<file path="src/rtl/lifo_stack.sv">
// lifo_stack: parametrised LIFO stack with occupancy count, registered pop
// output with valid strobe, same-cycle push+pop (swap top / bypass when
// empty) and one-cycle overflow/underflow pulses.
// Optional feature macro: LIFO_STACK_ALMOST_EN enables the Almost_Full /
// Almost_Empty comparators; without it both flags are tied low.
module lifo_stack #(
  parameter int WIDTH    = 8,
  parameter int DEPTH    = 16,
  parameter int AF_LEVEL = DEPTH - 2,
  parameter int AE_LEVEL = 2,
  localparam int CW      = $clog2(DEPTH + 1)
) (
  input  logic             Clk,
  input  logic             RstN,
  input  logic [WIDTH-1:0] Data_In,
  input  logic             Push,
  input  logic             Pop,
  output logic [WIDTH-1:0] Data_Out,
  output logic             Out_Valid,
  output logic [CW-1:0]    Count,
  output logic             Full,
  output logic             Empty,
  output logic             Overflow,
  output logic             Underflow,
  output logic             Almost_Full,
  output logic             Almost_Empty
);

  localparam int AW = $clog2(DEPTH);

  // Storage is deliberately not reset; Count alone defines what is valid.
  logic [WIDTH-1:0] mem_reg [DEPTH];

  logic [CW-1:0]    count_reg, count_next;
  logic [WIDTH-1:0] data_out_reg, data_out_next;
  logic             out_valid_reg, out_valid_next;
  logic             overflow_reg, overflow_next;
  logic             underflow_reg, underflow_next;

  logic             full_w, empty_w;
  logic [CW-1:0]    top_full;
  logic [AW-1:0]    top_idx;
  logic             wr_en;
  logic [AW-1:0]    wr_idx;

  // Status flags come from the count register only, never from Push/Pop.
  assign full_w   = (count_reg == CW'(DEPTH));
  assign empty_w  = (count_reg == '0);
  assign top_full = count_reg - CW'(1);
  assign top_idx  = AW'(top_full);

  // Decode the per-edge action from {Push, Pop} and the current occupancy.
  always_comb begin
    count_next     = count_reg;
    data_out_next  = data_out_reg;
    out_valid_next = 1'b0;
    overflow_next  = 1'b0;
    underflow_next = 1'b0;
    wr_en          = 1'b0;
    wr_idx         = AW'(count_reg);
    unique case ({Push, Pop})
      2'b10: begin
        if (full_w) begin
          overflow_next = 1'b1;
        end else begin
          wr_en      = 1'b1;
          wr_idx     = AW'(count_reg);
          count_next = count_reg + CW'(1);
        end
      end
      2'b01: begin
        if (empty_w) begin
          underflow_next = 1'b1;
        end else begin
          data_out_next  = mem_reg[top_idx];
          out_valid_next = 1'b1;
          count_next     = top_full;
        end
      end
      2'b11: begin
        out_valid_next = 1'b1;
        if (empty_w) begin
          // Nothing stored: the incoming word passes straight to the output.
          data_out_next = Data_In;
        end else begin
          // Swap: old top leaves, incoming word takes its slot.
          data_out_next = mem_reg[top_idx];
          wr_en         = 1'b1;
          wr_idx        = top_idx;
        end
      end
      default: ;
    endcase
  end

  // Control and output registers, cleared asynchronously.
  always_ff @(posedge Clk or negedge RstN) begin
    if (!RstN) begin
      count_reg     <= '0;
      data_out_reg  <= '0;
      out_valid_reg <= 1'b0;
      overflow_reg  <= 1'b0;
      underflow_reg <= 1'b0;
    end else begin
      count_reg     <= count_next;
      data_out_reg  <= data_out_next;
      out_valid_reg <= out_valid_next;
      overflow_reg  <= overflow_next;
      underflow_reg <= underflow_next;
    end
  end

  // Storage write port (push into free slot, or overwrite top on swap).
  always_ff @(posedge Clk) begin
    if (wr_en) begin
      mem_reg[wr_idx] <= Data_In;
    end
  end

  assign Data_Out  = data_out_reg;
  assign Out_Valid = out_valid_reg;
  assign Count     = count_reg;
  assign Full      = full_w;
  assign Empty     = empty_w;
  assign Overflow  = overflow_reg;
  assign Underflow = underflow_reg;

`ifdef LIFO_STACK_ALMOST_EN
  assign Almost_Full  = (count_reg >= CW'(AF_LEVEL));
  assign Almost_Empty = (count_reg <= CW'(AE_LEVEL));
`else
  assign Almost_Full  = 1'b0;
  assign Almost_Empty = 1'b0;
`endif

endmodule
</file>
<file path="config.mk">
export PLATFORM = asap7
export DESIGN_NAME = lifo_stack
export DESIGN_NICKNAME = d
export VERILOG_FILES = /design/src/rtl/lifo_stack.sv
export SDC_FILE = /design/constraint.sdc
export NUM_CORES = 1
export LEC_CHECK = 0
export BUFFER_PORTS_ARGS = -buffer_cell BUFx2_ASAP7_75t_R
export CAP_MARGIN = 20
export CORE_UTILIZATION = 60
export CORNER = BC
export CTS_CLUSTER_SIZE = 10
export DETAILED_ROUTE_END_ITERATION = 10
export PLACE_DENSITY = 0.8
export SLEW_MARGIN = 15
export SYNTH_ARGS = -nofsm -noshare
export SYNTH_HDL_FRONTEND = slang
export SYNTH_SLANG_ARGS = --single-unit
</file>
<file path="constraint.sdc">
# times in ps, capacitances in fF
create_clock -name Clk -period 340 [get_ports Clk]
set_clock_uncertainty 10 [all_clocks]
set_input_delay 51 -clock Clk [delete_from_list [all_inputs] [get_ports Clk]]
set_output_delay 51 -clock Clk [all_outputs]
set_load 0.5 [all_outputs]
</file>
* Yosys cells after proc, flatten, opt, wreduce, memory -nomap -nowiden *
Memories as Yosys holds them, arrays and structs flattened.
Cells that the tools add are included.

operators by class
  reductions and logical operators = 5
  equal/unequal tests = 6
  muxes and demuxes = 18
  add/subtract/negate cells = 2

operators by type and width
  kind                                               number
  2-to-1 mux 8 bit                                   2
  one-hot mux 8 bit (2 select lines)                 1
  2-to-1 mux 5 bit                                   2
  one-hot mux 5 bit (2 select lines)                 1
  2-to-1 mux 1 bit                                   8
  2-to-1 mux 4 bit                                   2
  adder 5 x 1 -> 5 bit (second input constant)       1
  == test 5 bit (second input constant)              1
  zero test 5 bit                                    1
  subtractor 5 x 1 -> 5 bit (second input constant)  1
  == test 2 bit (second input constant)              2
  != test 2 bit (second input constant)              2
  one-hot mux 1 bit (2 select lines)                 2
  nonzero test 2 bit                                 2
  AND reduction 3 bit                                1
  == test 2 x 1 -> 1 bit (second input constant)     1
  AND reduction 2 bit                                1

word-level totals
  input port bits = 12
  RAM bits = 128
  memories kept = 1
  flip-flop bits (word level) = 16
  output and inout port bits = 20

memories
  memory   words  width  rd ports  clocked after memory_dff  wr ports  line  RTL
  mem_reg  16     8      1         0                         1         32    logic [WIDTH-1:0] mem_reg [DEPTH];

* Depth between registers and ports, before layout *
Gate-level depths: netlist (run 1).

  word-level depth = 5
  mapped depth = 10
  gate-level depth less buffers = 7

* Worst setup path before layout (run 1) *
OpenSTA, ideal clock, no wires.

  kind = input to register
  from = in Push
  to = mem mem_reg[11][5]
  path slack = 78.5 ps
  data required time = 314.9 ps
  setup time = 15.1 ps
  arrival = 236.5 ps
  stages = 9
  path through = BUFx2 AND4x1 BUFx2 XNOR2x2 OR4x1 BUFx2 BUFx3 NAND2x1 OA21x2

on the way
  cells in the longest elaborated chain, start to end = 4

RTL lines
  item                                    line  RTL
  from (decl)                             16    input logic Push,
  == test 2 bit                           61    unique case ({Push, Pop})
  one-hot mux 1 bit (2 select lines)      61
  2-to-1 mux 1 bit                        115   if (wr_en) begin
  2-to-1 mux 1 bit (not written as such)  116   mem_reg[wr_idx] <= Data_In;
  to (decl)                               32

Parallel ways exist; a longest one is shown, timed or not.

* Worst setup path in the final report (run 1) *
  from = reg count_reg[1], in the netlist Count[1]
  to = out Count[1]

RTL lines
  item                    line  RTL
  from (decl)             34    logic [CW-1:0] count_reg, count_next;
  from (signal assigned)  105   count_reg <= count_next;
  to (decl)               20    output logic [CW-1:0] Count,

No word-level cell between the ends.

==> results_dict.tcl, run 1 <==
set metrics [dict create \
    initialDrtViolationCount 207 \
    critPathMaxFanout 64 \
    leakagePower_uw 0.0634 \
    drv_slew 0 \
    die_h_um 15.2 \
    io_buffers 29 \
    fillCellCount 799 \
    cts_tree "done" \
    grt_util_m3 0.245 \
    synthCells 765 \
    vias_per_cell 8.09 \
    clock-sinks 144 \
    fin_crit_sh 0.921 \
    end_kind "output port" \
    relSlewSlack 0.541 \
    arrival_ps 252 \
    num_antenna_cells 0 \
    syn_area_per_cell_um2 0.136 \
    wl_per_cell_um 2.49 \
    fin_nets 786 \
    synth-seq-cells 144 \
    status "complete, no violations" \
    hold_class "in -> reg" \
    busiest_layer "M2" \
    place_ws_ps 45.1 \
    grt_pass1_wl_um 3390 \
    cts-root-buf "BUFx4" \
    slowest_stage "DFFASRHQNx1" \
    cts_resized 0 \
    num_io_pins 32 \
    crit_chain "BUFx6f, INVx1, BUFx3, BUFx2" \
    tns_ps 0 \
    ys.flop_type "DFFHQNx1" \
    cts_buffer_depth 2 \
    grt-ovfl-total 0 \
    largest_reg_flops 128 \
    rows 48 \
    path_clk_slew_ps 12 \
    yosys-top-cells-area "DFFHQNx1, AO21x1, OA21x2, DFFASRHQNx1, NAND2x1" \
    cp.required_ps 279 \
    max-vdd-ir-drop_mv 8.79 \
    place.gp.congestion 0.622 \
    yosysWarnings 1 \
    grtUsagem4 0.0336 \
    ys_seq_area_frac 0.417 \
    start_kind "flop" \
    post-route-worst-setup-slack_ps 26.7 \
    hold_violations 0 \
    grt_use_total 0.118 \
    hpwl_um 1470 \
    syn_area_um2 104 \
    start_util 0.612 \
    fin_crit_ps 313 \
    drive_gt1_frac 0.306 \
    setup_violations 0 \
    core_um2 170 \
    grt_use_m2 0.269 \
    die-width_um 15.2 \
    rsz0062_at_grt "no" \
    synth_top_area_share 0.359 \
    critPathKind "reg -> out" \
    vias 7141 \
    cts_max_level 4 \
    final-seq-area_um2 43.4 \
    cts_buffers 17 \
    clk_latency_ps 65 \
    worst_pin_slew_ps 147 \
    remaining_drc_errors 0 \
    p_per_area_nw_per_um2 35400 \
    clock.fmax_ghz 3.19 \
    drv_cap 0 \
    grt_pass1_vias 6585 \
    antenna_left 0 \
    drt-total-wl_um 2200 \
    ff2ff_path_depth 7 \
    hold-path-cell-count 2 \
    dr.pass1.iters 4 \
    synth_top_cell_by_area "DFFHQNx1" \
    synth_cell_types 42 \
    area_delta_synth_final_pct 6.68 \
    multi_input_area_um2 51.9 \
    postSynth.asyncResetShare 0.111 \
    critPathMaxStageDelay_ps 67 \
    die_area_um2 230 \
    grt_max_degree 65 \
]
## final cells by class
cell class              instances  area share
multi-input cells             490       0.468
flip-flops and latches        144       0.391
clock buffers                  24      0.0470
repair buffers                 43      0.0309
well taps                      96      0.0252
tie cells                      18     0.00709
clock inverters                 8     0.00657
inverters                      60      0.0247
## kinds of logic after synthesis
group / Yosys count / synth area share
AOI/OAI and AO/OA: 256 / 0.280
DFF: 144 / 0.417
xor gates and xnor gates: 12 / 0.0185
and+or+nand+nor: 222 / 0.200
other: 2 / 0.000841
buffers and inverters: 129 / 0.0832
## critical path, delay by kind of cell (launching register included)
family | cells | cell delay [ps]
buf+inv | 4 | 99
flops | 1 | 67
## path summary, 6_finish.rpt
path | start | endpoint | slack [ps]
min in group asynchronous | RstN | Data_Out[2] | 6
max reg2reg | Count[1] | mem_reg[3][3] | 44
min reg2reg | mem_reg[0][1] | mem_reg[0][1] | 35
max in group asynchronous | RstN | Data_Out[3] | 296
min | Pop | Underflow | 5
max | Count[1] | Count[1] | 27
## Yosys cell counts, drive strengths merged, types with 10 or more instances
master,count
AND2,34
BUF,69
NOR2,36
AO32,10
NAND2,69
OA21,66
AND3,11
OA22,17
DFFASRHQN,16
AND4,44
OA211,11
DFFHQN,128
AO21,106
INV,60
XNOR2,12
## power by group
| part | leakage [µW] | switching, µW | internal, µW |
|---|---|---|---|
| Sequential | 0.0209 | 221 | 1210 |
| Clock | 0.00558 | 276 | 448 |
| Combinational | 0.0369 | 865 | 912 |
| Total | 0.0634 | 1360 | 2570 |
## layer usage
metal	share of wire	wire (µm)	vias to the layer above
M7	0	0	-
M6	0	0	0
M5	0.021	47	0
M4	0.13	278	48
M3	0.50	1100	551
M2	0.35	767	3872
M1	-	-	2670
## per-stage QoR
stage	cells	total power [µW]	hold slack (ps)	cell area [µm²]	utilization
2_1_floorplan	781	3020	24.1	105	-
3_3_place_gp	849	3180	34.0	105	0.617
6_report	883	3930	5.17	111	0.653
5_1_grt	883	4030	1.82	111	0.653
4_1_cts	883	3910	2.45	111	0.653
3_5_place_dp	849	3200	34.0	105	0.617
## cell usage in the layout, fill, tap and decap left out, types with 9 or more instances in the layout
| cell type | Yosys | final |
|---|---|---|
| TIEHIx1 | 1 | 16 |
| DFFHQNx1 | 128 | 128 |
| NAND2x1 | 68 | 68 |
| BUFx3 | 3 | 10 |
| DFFASRHQNx1 | 16 | 16 |
| AND4x1 | 44 | 44 |
| AO21x1 | 102 | 102 |
| INVx1 | 57 | 58 |
| NOR2x1 | 36 | 36 |
| BUFx2 | 56 | 32 |
| OA211x2 | 11 | 11 |
| AO32x1 | 10 | 10 |
| OA22x2 | 17 | 17 |
| XNOR2x2 | 12 | 12 |
| AND3x1 | 11 | 11 |
| AND2x2 | 34 | 34 |
| OA31x2 | 9 | 9 |
| BUFx10 | 0 | 16 |
| OA21x2 | 66 | 66 |
| AOI211x1 | 9 | 9 |
## what timing repair did
| item | CTS | global route |
|---|---|---|
| setup buffers | 0 | 0 |
| endpoints found under the hold margin | 16 | 0 |
| hold buffers | 2 | 0 |
(Power assumes the default switching activity.)
==> inputs of run 2 (changes only) <==
Settings changed: CORE_MARGIN set to 0.75.
==> results_dict.tcl, run 2 (same netlist as run 1, synthesis figures left out) <==
set metrics [dict create \
    cts_buffer_depth 2 \
    fillCellCount 832 \
    post-cts-setup-buffer-count 0 \
    drive_gt1_frac 0.305 \
    place.gp.congestion 0.585 \
    remaining_drc_errors 0 \
    status "complete, no violations" \
    arrival_ps 346 \
    relSlewSlack 0.485 \
    place_area_um2 105 \
    hold-path-cell-count 2 \
    cts-root-buf "BUFx4" \
    start_util 0.612 \
    reg2reg_to "Data_Out[3]" \
    grt_pass1_vias 6385 \
    cts_buffers 17 \
    max-vdd-ir-drop_mv 8.59 \
    ff2ff_path_depth 6 \
    hp-start "Pop" \
    core_um2 170 \
    swShare 0.344 \
    worstHoldEndpoint "Underflow" \
    grt_max_degree 64 \
    rows 48 \
    drt-total-wl_um 2260 \
    fin_nets 783 \
    layout_common_cells "DFFHQNx1, AO21x1, NAND2x1" \
    initialDrtViolationCount 250 \
    p_sw_uw 1380 \
    grt-ovfl-total 0 \
    num_io_pins 32 \
    r2r-start "Count[1]" \
    rsz0062_at_grt "no" \
    path_clk_slew_ps 14 \
    worst_pin_slew_ps 165 \
    cts_max_level 4 \
    die_area_um2 215 \
    fin_crit_ps 303 \
    drv_cap 0 \
    end_kind "flop" \
    vias_per_cell 8.24 \
    largest_reg_flops 128 \
    reg2reg_slack_ps 37 \
    clock-sinks 144 \
    internal_power_uw 2640 \
    setup_violations 0 \
    antenna_left 0 \
    drv_slew 0 \
    wl_per_cell_um 2.57 \
    start_kind "flop" \
    final_common_cell "DFFHQNx1" \
    leakagePower_uw 0.0639 \
    seqPwrFrac 0.356 \
    clock.fmax_ghz 3.30 \
    die-width_um 14.7 \
    cp.required_ps 384 \
    grt_pass1_wl_um 3460 \
    dr.pass1.iters 4 \
    area_delta_synth_final_pct 7.02 \
    io_buffers 29 \
    hold_violations 0 \
    critPathKind "reg -> reg" \
    grt_use_total 0.131 \
    die_h_um 14.7 \
    fin_crit_sh 0.890 \
    clk_latency_ps 68 \
    final_util 0.655 \
    cts_tree "done" \
    hpwl_um 1450 \
    p_comb_frac 0.444 \
    critPathMaxFanout 63 \
    num_antenna_cells 0 \
    design_area_um2 111 \
    vias 7249 \
    p_per_area_nw_per_um2 36100 \
    clockPowerShare 0.200 \
    hold_class "in -> reg" \
    tns_ps 0 \
]
run 2: through the flow:
stage / setup slack [ps] / power, µW / std cells / hold WS (ps)
2_1_floorplan: 78.5 / 3020 / 781 / 24.1
3_3_place_gp: 54.3 / 3170 / 846 / 34.1
3_5_place_dp: 49.6 / 3200 / 846 / 34.1
4_1_cts: 48.8 / 3990 / 880 / 3.61
5_1_grt: 35.0 / 4110 / 880 / 1.52
6_report: 37.4 / 4020 / 880 / 4.38
run 2: power by group through the flow:
stage          logic (µW)  registers [µW]  clock network [µW]
2_1_floorplan        1610            1410                   0
3_5_place_dp         1750            1450                   0
5_1_grt              1840            1440                 823
3_3_place_gp         1730            1440                   0
6_report             1790            1430                 801
4_1_cts              1760            1430                 801
run 2: critical path, cell delays in order, from the launching register on:
cell and delay, ps:
DFFASRHQNx1 67, BUFx3 44, OR2x2 50, OAI22x1 13
OR4x1 28, OA211x2 29, OA31x2 17
run 2: area by class of cell:
cell class / count / area (µm²) / area share
Sequential cell: 144 / 43.4 / 0.390
Multi-Input combinational cell: 490 / 51.9 / 0.466
Clock buffer: 26 / 6.14 / 0.0551
Tap cell: 96 / 2.80 / 0.0251
Timing Repair Buffer: 40 / 3.05 / 0.0274
Inverter: 60 / 2.74 / 0.0246
Tie cell: 18 / 0.787 / 0.00707
Clock inverter: 6 / 0.539 / 0.00484
run 2: worst max path at each step:
stage,from,to,slack [ps],cells past startpoint
3_5_place_dp,Count[1],mem_reg[3][6],50,7
5_1_grt,Count[1],Data_Out[3],35,6
3_3_place_gp,Count[1],Data_Out[4],54,6
2_1_floorplan,Push,mem_reg[11][5],78,9
6_report,Count[1],Data_Out[3],37,6
4_1_cts,Count[1],Data_Out[3],49,6
run 2: layer usage:
| metal | global-route usage | vias up | wire, µm |
|---|---|---|---|
| M7 | 0 | - | 0 |
| M6 | 0 | 0 | 0 |
| M3 | 0.262 | 576 | 1100 |
| M2 | 0.305 | 3939 | 769 |
| M1 | - | 2664 | - |
| M5 | 0.0328 | 2 | 59 |
| M4 | 0.0413 | 68 | 329 |
run 2: repair_timing:
item / 4_1_cts / 5_1_grt
gates resized for setup: 0 / 0
endpoints found under the hold margin: 16 / 0
endpoints found under the setup margin: 0 / 0
hold buffers: 2 / 0
==> inputs of run 3 (changes only) <==
Settings changed: CORE_ASPECT_RATIO set to 0.8.
==> results_dict.tcl, run 3 (same netlist as run 1, synthesis figures left out) <==
set metrics [dict create \
    rsz0062_at_grt "no" \
    p_per_area_nw_per_um2 35000 \
    drt-total-wl_um 2180 \
    io_buffers 29 \
    status "complete, no violations" \
    cts-root-buf "BUFx4" \
    cts_buffer_depth 2 \
    design_area_um2 110 \
    setup_violations 0 \
    grt_pass1_wl_um 3380 \
    hold_violations 0 \
    rows 43 \
    clock.fmax_ghz 3.38 \
    post-cts-setup-buffer-count 0 \
    final_common_cell "DFFHQNx1" \
    dr_wl_m3_um 1090 \
    remaining_drc_errors 0 \
    die_area_um2 215 \
    clk_latency_ps 63 \
    critPathKind "reg -> reg" \
    grt-ovfl-total 0 \
    cp.required_ps 389 \
    hold-path-cell-count 2 \
    max-vdd-ir-drop_mv 12.4 \
    final_cells 872 \
    worst_pin_slew_ps 143 \
    arrival_ps 345 \
    grt_use_total 0.125 \
    core_um2 171 \
    relSlewSlack 0.554 \
    num_io_pins 32 \
    place.gp.congestion 0.578 \
    tns_ps 0 \
    clock-sinks 144 \
    area_delta_synth_final_pct 5.44 \
    place_ws_ps 48.8 \
    fin_hold_ws_ps 6.25 \
    die_h_um 13.3 \
    vias 7121 \
    place_area_um2 104 \
    wl_per_cell_um 2.49 \
    critPathMaxFanout 16 \
    fin_nets 785 \
    end_kind "flop" \
    start_kind "flop" \
    fin_crit_ps 296 \
    highest-signal-layer "M6" \
    vias_per_cell 8.17 \
    cts_max_level 4 \
    num_antenna_cells 0 \
    path_clk_slew_ps 14 \
    m2_length_um 789 \
    dr_wl_m4_um 264 \
    drive_gt1_frac 0.307 \
    drv_cap 0 \
    antenna_left 0 \
    hold_class "in -> reg" \
    dp_cells 838 \
    layout_common_cells "DFFHQNx1, AO21x1, NAND2x1" \
    leakagePower_uw 0.0623 \
    grt_max_degree 67 \
    cts_tree "done" \
    cts_resized 0 \
    start_util 0.610 \
    ff2ff_path_depth 7 \
    drv_slew 0 \
    dr.pass1.iters 4 \
    cts_buffers 17 \
    initialDrtViolationCount 153 \
    hpwl_um 1460 \
    post-route-worst-setup-slack_ps 44.3 \
    die-width_um 16.2 \
    grt_pass1_vias 6414 \
    fin_crit_sh 0.870 \
    largest_reg_flops 128 \
]
run 3: cell types whose count changed in the layout (fill, tap and decap cells not counted), sizes merged:
cell / delta
INV: +4
BUF: -2
run 3: worst max-delay path, cell delays in order (launching register included):
cell	delay, ps
DFFASRHQNx1	60
NAND2x2	24
OR4x2	41
INVx4	11
OA31x2	31
AND4x1	66
NOR2x1	17
AO21x2	21
run 3: worst paths after layout:
| check | startpoint | endpoint | slack, ps |
|---|---|---|---|
| max in group asynchronous | RstN | Count[2] | 295 |
| min | Pop | Underflow | 6 |
| min in group asynchronous | RstN | Data_Out[6] | 8 |
| max | Count[1] | mem_reg[9][6] | 44 |
| max reg2reg | Count[1] | mem_reg[9][6] | 44 |
| min reg2reg | mem_reg[10][2] | mem_reg[10][2] | 35 |
run 3: timing repair:
item | in CTS | in global routing
hold buffers | 2 | 0
hold endpoints to repair | 16 | 0
setup endpoints to repair | 0 | 0
run 3: routing by layer:
metal,up-vias,GRT usage
M7,-,0
M4,38,0.0369
M3,538,0.255
M6,0,0
M1,2668,-
M5,4,0.0182
M2,3873,0.296
run 3: stage by stage:
| stage | util | power (µW) |
|---|---|---|
| 6_report | 0.643 | 3840 |
| 2_1_floorplan | - | 3020 |
| 4_1_cts | 0.643 | 3820 |
| 3_5_place_dp | 0.613 | 3200 |
| 3_3_place_gp | 0.613 | 3170 |
| 5_1_grt | 0.643 | 3930 |
run 3: area by class of cell:
type	count	area [µm²]
fillers	827	60.8
multi-input cells	490	51.9
flip-flops and latches	144	43.4
clock buffers	22	4.18
repair buffers	42	3.28
inverters	60	2.74
well taps	86	2.51
clock inverters	10	0.904
tie cells	18	0.787
run 3: power by group:
part	switching (µW)	internal [µW]	total (µW)
clock	278	357	635
sequential	219	1210	1430
combinational	866	909	1770
total	1360	2470	3840
